### src/rtl/complex_vector_pingpong_mem.sv
// Double-buffered complex vector row memory; banks swap at end of iteration.
// Optional conjugate read port enabled by COMPLEX_MEM_CONJ_RD_EN.
module complex_vector_pingpong_mem #(
  parameter int number_of_equations_per_cluster = 10,
  parameter int element_width = 64,
  parameter int no_of_units = 8
) (
  input  logic clk,
  input  logic reset,
  input  logic wr_en,
  input  logic [31:0] wr_addr,
  input  logic [element_width*no_of_units-1:0] wr_data,
  input  logic init_en,
  input  logic [31:0] init_addr,
  input  logic [element_width*no_of_units-1:0] init_data,
  input  logic rd_en,
  input  logic [31:0] rd_addr,
`ifdef COMPLEX_MEM_CONJ_RD_EN
  input  logic rd_conj,
`endif
  input  logic swap,
  output logic [element_width*no_of_units-1:0] rd_data,
  output logic rd_valid,
  output logic bank_sel,
  output logic [31:0] wr_count,
  output logic wr_complete,
  output logic err
);

  localparam int N = number_of_equations_per_cluster;
  localparam int EW = element_width;
  localparam int U = no_of_units;
  localparam int RW = EW * U;
  localparam int ROWS = (N + U - 1) / U;
  localparam int AW = (ROWS > 1) ? $clog2(ROWS) : 1;
  localparam int LAST_LANES = N - (ROWS - 1) * U;

  function automatic logic [RW-1:0] last_mask();
    logic [RW-1:0] m;
    m = '0;
    for (int k = 0; k < U; k++)
      if (k < LAST_LANES) m[EW*k +: EW] = '1;
    return m;
  endfunction

  localparam logic [RW-1:0] LAST_MASK = last_mask();

  logic [RW-1:0] mem [2][ROWS];
  logic [ROWS-1:0] written;

  logic wr_ok, init_ok, rd_ok;
  logic wr_fire, init_fire, rd_fire;
  logic [AW-1:0] wr_idx, init_idx, rd_idx;
  logic [RW-1:0] wr_row, init_row, rd_row;
  logic new_row;
  logic bad_access;

  assign wr_ok = wr_addr < 32'(ROWS);
  assign init_ok = init_addr < 32'(ROWS);
  assign rd_ok = rd_addr < 32'(ROWS);

  assign wr_fire = wr_en && wr_ok;
  assign init_fire = init_en && init_ok;
  assign rd_fire = rd_en && rd_ok;

  assign wr_idx = wr_addr[AW-1:0];
  assign init_idx = init_addr[AW-1:0];
  assign rd_idx = rd_addr[AW-1:0];

  // padded lanes of the last row are stored as zero so they never enter dot products
  assign wr_row = (wr_idx == AW'(ROWS - 1)) ? (wr_data & LAST_MASK) : wr_data;
  assign init_row = (init_idx == AW'(ROWS - 1)) ? (init_data & LAST_MASK) : init_data;

  assign new_row = wr_fire && !written[wr_idx];

  assign bad_access = (wr_en && !wr_ok) || (init_en && !init_ok) ||
                      (rd_en && !rd_ok) || (swap && !wr_complete);

  assign wr_complete = (wr_count == 32'(ROWS));

`ifdef COMPLEX_MEM_CONJ_RD_EN
  function automatic logic [RW-1:0] conj_mask();
    logic [RW-1:0] m;
    m = '0;
    for (int k = 0; k < U; k++) m[EW*k + 31] = 1'b1;
    return m;
  endfunction

  localparam logic [RW-1:0] CONJ_MASK = conj_mask();

  assign rd_row = mem[bank_sel][rd_idx] ^ (rd_conj ? CONJ_MASK : '0);
`else
  assign rd_row = mem[bank_sel][rd_idx];
`endif

  // write and init always hit opposite banks, so both may land in one cycle
  always_ff @(posedge clk) begin
    if (!reset) begin
      if (wr_fire) mem[~bank_sel][wr_idx] <= wr_row;
      if (init_fire) mem[bank_sel][init_idx] <= init_row;
    end
  end

  always_ff @(posedge clk) begin
    if (reset) begin
      bank_sel <= 1'b0;
      written <= '0;
      wr_count <= '0;
      err <= 1'b0;
    end else begin
      if (swap) begin
        bank_sel <= ~bank_sel;
        written <= '0;
        wr_count <= '0;
      end else if (new_row) begin
        written[wr_idx] <= 1'b1;
        wr_count <= wr_count + 32'd1;
      end
      if (bad_access) err <= 1'b1;
    end
  end

  always_ff @(posedge clk) begin
    if (reset) begin
      rd_data <= '0;
      rd_valid <= 1'b0;
    end else begin
      rd_valid <= rd_fire;
      if (rd_fire) rd_data <= rd_row;
    end
  end

endmodule

### config.mk
export PLATFORM = ihp-sg13g2
export DESIGN_NAME = complex_vector_pingpong_mem
export DESIGN_NICKNAME = d
export VERILOG_FILES = /design/src/rtl/complex_vector_pingpong_mem.sv
export SDC_FILE = /design/constraint.sdc
export NUM_CORES = 2
export LEC_CHECK = 0
export ABC_AREA = 1
export BUFFER_PORTS_ARGS = -buffer_cell sg13g2_buf_2
export CORE_MARGIN = 30
export CORE_UTILIZATION = 50
export CTS_CLUSTER_DIAMETER = 80
export DETAILED_ROUTE_END_ITERATION = 16
export PLACE_DENSITY = 0.73
export SYNTH_ARGS = -nofsm -noshare
export SYNTH_HDL_FRONTEND = slang
export SYNTH_SLANG_ARGS = --single-unit
### constraint.sdc
create_clock -name clk -period 3.32 [get_ports clk]
set_input_delay 0.166 -clock clk [delete_from_list [all_inputs] [get_ports clk]]
set_output_delay 0.166 -clock clk [all_outputs]
set_load 0.05 [all_outputs]
Word-level counts from Yosys, hierarchy flattened
Memories as Yosys holds them, arrays and structs flattened. A register that Yosys moved wholly into a read port is not among the register bits.
Cells that the tools add are included.

word-level totals
  register bits = 549
  bits in latches = 0
  memory bits (writable) = 2048
  ROM bits = 0
  input bits = 1126
  output and inout bits = 548
  memories kept = 1

cells by class
  add/subtract/negate cells = 1
  $mul = 0
  divide/modulo/power cells = 0
  magnitude comparators = 10
  equal/unequal tests = 1
  shifts and indexed selects = 0
  multiplexer cells = 21
  bitwise logic cells = 5
  reduce and logical (&&, ||, !) cells = 20

memory list
  name  depth  width  read ports  clocked after memory_dff  write ports  RTL line  source
  mem   2      1024   1           1                         2            48        logic [RW-1:0] mem [2][ROWS];

operators by type and width
  cell                                                                           count
  512-bit 2-to-1 mux                                                             7
  1024-bit 2-to-1 mux                                                            2
  512-bit demux with 1-bit select                                                2
  32-bit by 2-bit less-than comparator with 1-bit output, second input constant  3
  32-bit by 1-bit adder with 32-bit output, second input constant                1
  32-bit by 2-bit equality test with 1-bit output, second input constant         1
  1-bit logical AND                                                              11
  1-bit 2-to-1 mux                                                               9
  2-bit >= comparator, second input constant                                     3
  1-bit inverter with 2-bit output                                               3
  1-bit zero test                                                                5
  2-bit by 1-bit less-than comparator with 1-bit output, second input constant   2
  1-bit logical OR                                                               3
  1-bit by 2-bit less-than comparator with 1-bit output, second input constant   1
  2-bit OR                                                                       1
  2-bit OR reduction                                                             1
  1-bit demux with 1-bit select                                                  1
  1-bit >= comparator, second input constant                                     1
  1-bit inverter                                                                 1

Depth between registers and ports, before layout
  depth after elaboration = 6
  mapped depth = 15
  mapped depth without buffers = 14

Least setup slack after synthesis
OpenSTA, ideal clock, no wires.

  path kind = register to register
  from = reg wr_count[8]
  to = reg wr_count[27]
  library setup time = 0.119 ns
  data arrival time = 1.492 ns
  required time = 3.201 ns
  slack = 1.708 ns
  stages on the path, launching flop included = 14
  buffers on the path = 4
  path through = dfrbpq_1 -> buf_8 -> nand3_1 -> nor2_2 -> buf_8 -> nand4_1 -> nor4_2 -> nand3_1 -> buf_2 -> nor3_2 -> buf_8 -> nand2_2 -> nand2b_1 -> nor2b_2

on the way
  cells in the longest elaborated chain, start to end = 1

ends and longest elaborated chain
  element                                   RTL line  source
  from (decl)                               25        output logic [31:0] wr_count,
  from (signal assigned)                    117       wr_count <= wr_count + 32'd1;
  32-bit by 1-bit adder with 32-bit output  117

No other way between the ends.
A chain may end at the register's enable or synchronous reset.

==> impl_metrics.py <==
metrics = {
    "status": {
        "status": "complete, but fails checks",
        "failed_checks": "max-fanout violations",
    },
    "power": {
        "p_per_area_nw_per_um2": 239,
        "peakVddDrop_v": 0.00992,
        "p_leak_nw": 12600,
    },
    "hold_path": {
        "hp-start": "wr_addr[11]",
        "hold_path.class": "in -> reg",
    },
    "sta": {
        "setup_ws_ns": 0.497,
        "fanout_violations": 1,
        "hold_violations": 0,
        "finalSetupTns_ns": 0,
        "grt_setup_unrepaired": "no",
        "fmax_mhz": 354,
        "fin_crit_ns": 2.82,
        "setup_violations": 0,
        "tightest_slew_ns": 0.439,
        "skew_ns": 0.0256,
        "relSlewSlack_pct": 82.5,
        "period_share_pct": 85.0,
        "drv_slew": 0,
    },
    "drt": {
        "ant_nets": 0,
        "drtIter0Drc": 10747,
        "num_vias": 128597,
        "wl_per_cell_um": 30.5,
        "drt-vias-per-instance": 5.79,
        "drcViolationCount": 0,
        "wl_um": 677000,
        "dr.pass1.iters": 5,
    },
    "logic_synthesis": {
        "syn_inst": 15434,
        "synth_compound_area_share_pct": 19.3,
        "ys_ff_latch": 2598,
        "synthXorXnorAreaFrac_pct": 0.0242,
        "syn_area_per_cell_um2": 15.6,
        "synthTopCellsByCount": "dfrbpq_1 (2598), a21oi_1 (2323), o21ai_1 (2179)",
        "synthFlopType": "dfrbpq_1",
        "yosysSeqAreaShare_pct": 53.0,
        "synth_largest_area_cell": "dfrbpq_1",
        "synth.most_common_cell": "dfrbpq_1",
        "syn_area_um2": 240000,
        "synthSimpleGateAreaFrac_pct": 15.8,
        "synth_comb_area_leader": "compound AO/OA/AOI/OAI gates",
        "synthTopCellsByArea": "dfrbpq_1 (53%), a21oi_1 (8.8%), o21ai_1 (8.2%)",
        "muxShareOfSynthArea_pct": 0.968,
        "yosysWarnings": 1,
        "synth.top_cell.area_share_pct": 53.0,
        "yosysUniqueCellTypes": 33,
    },
    "die": {
        "die-area_um2": 567000,
        "io_pins": 1674,
        "core-area_um2": 479000,
        "die_x_um": 753,
        "placementRows": 183,
        "initial_core_util_pct": 50.1,
        "tap_cells": 0,
        "fp.dieH_um": 753,
    },
    "clock_tree": {
        "clkLatencyLatePin_ns": 0.48,
        "cts_buffers": 409,
        "cts.sinks": 2598,
        "cts_tree": "built",
        "htreeDepth": 6,
        "root_buffer": "buf_16",
        "clkTransAtPathRegs_ns": 0.03,
        "clk_path_buf_depth": 4,
        "cts_resized": 0,
    },
    "run": {
        "cap_violations": 0,
    },
    "finish": {
        "syn2layout_area_growth_pct": 31.4,
        "drive_above_1_share_pct": 10.3,
        "fin_nets": 23276,
    },
    "critical_path": {
        "worstSetupEndpointType": "flip-flop",
        "crit_required_ns": 3.67,
        "r2r_start": "bank_sel$_SDFFE_PP0P_",
        "reg2reg_slack_ns": 0.73,
        "critical_path_peak_fanout": 8,
        "path_class": "in -> reg",
        "critPathLaunchType": "primary input",
        "crit_arrival_ns": 3.17,
        "startpoint": "reset",
    },
    "placement": {
        "pre_cts_slack_ns": 0.715,
        "hpwl_um": 507000,
        "io_buffer_count": 1673,
        "gp_congestion": 0.645,
    },
    "grt": {
        "grt_pass1_wl_um": 969000,
        "grt_max_degree": 17,
        "grt_pass1_vias": 125033,
        "antenna_found_initial": 16,
        "grtUsageTotal_pct": 14.7,
        "gr-total-overflow": 0,
    },
}
==> stage by stage <==
step | area (µm²) | utilization (%) | std cells | total power (W) | hold slack (ns)
6_report | 315000 | 65.9 | 22193 | 0.0752 | 0.268
4_1_cts | 315000 | 65.9 | 22185 | 0.0750 | 0.0179
3_5_place_dp | 270000 | 56.5 | 20189 | 0.0454 | 0.267
2_1_floorplan | 259000 | - | 18031 | 0.0440 | 0.255
5_1_grt | 315000 | 65.9 | 22186 | 0.0766 | 0.0852
3_3_place_gp | 270000 | 56.5 | 20188 | 0.0454 | 0.265
==> layout make-up <==
type                    instances  area, µm²
multi-input cells            9970      86700
flip-flops and latches       2598     127000
clock buffers                 434      19700
fillers                     22247     163000
tie cells                    2598      18900
inverters                    1447       7900
diodes                          8       43.5
repair buffers               5126      54900
clock inverters                12       85.3
==> flip-flops by register name (all words and copies together) (netlist names), named ones only <==
signal    count
written       2
err           1
mem        2048
rd_data     512
wr_count     32
bank_sel      1
rd_valid      1
==> power by group <==
group	internal, W	switching [W]	total [W]
clock network	0.0190	0.00980	0.0288
registers	0.0417	0.00000409	0.0417
logic	0.00211	0.00258	0.00469
==> critical path, cell delays in order <==
cell           delay (ns)
dlygate4sd3_1        0.37
buf_2                0.10
inv_1                0.08
nand2_1              0.10
nor3_2               0.21
nand3_1              0.18
buf_8                0.17
buf_1                0.29
buf_1                0.24
buf_1                0.19
buf_1                0.18
buf_1                0.18
nor2_1               0.09
a21oi_1              0.07
dlygate4sd3_1        0.44
o21ai_1              0.09
==> metal layers <==
metal | up-vias | track usage, % | wire [µm]
Metal1 | 63190 | - | -
Metal2 | 58952 | 33.8 | 317000
Metal3 | 6210 | 23.4 | 298000
Metal4 | 245 | 2.20 | 57700
Metal5 | - | 0.292 | 4660
==> cells in the final DEF, fill, tap and decap left out, drive strengths merged <==
cell	instances
buf	4010
dfrbpq	2598
tiehi	2598
a21oi	2323
o21ai	2179
nand2	1723
nor2	1722
dlygate4sd3	1550
inv	1459
nor2b	780
nand2b	515
a22oi	512
mux2	128
nor3	26
nor4	24
nand3	18
nand4	11
antennanp	8
xnor2	3
and3	2
and2	2
nand3b	1
xor2	1
==> final timing paths <==
path                                                  end  cells after the start
worst max-delay path                mem[1][738]$_DFFE_PP_                     16
worst min-delay path            wr_count[13]$_SDFFE_PP0P_                      9
worst max register to register      mem[0][560]$_DFFE_PP_                     11
worst min register to register      mem[1][422]$_DFFE_PP_                      1
==> logic make-up after synthesis <==
logic type / count (synthesis)
buf+inv: 2865
flops: 2598
mux: 128
other cells: 1
compound gates: 5014
xor+xnor: 4
simple gates: 4824
==> repair_timing <==
action	CTS	global route
hold buffers	1550	0
hold endpoints to repair	1312	0
setup buffers	0	0
No activity file was read; power rests on OpenSTA's default activity.
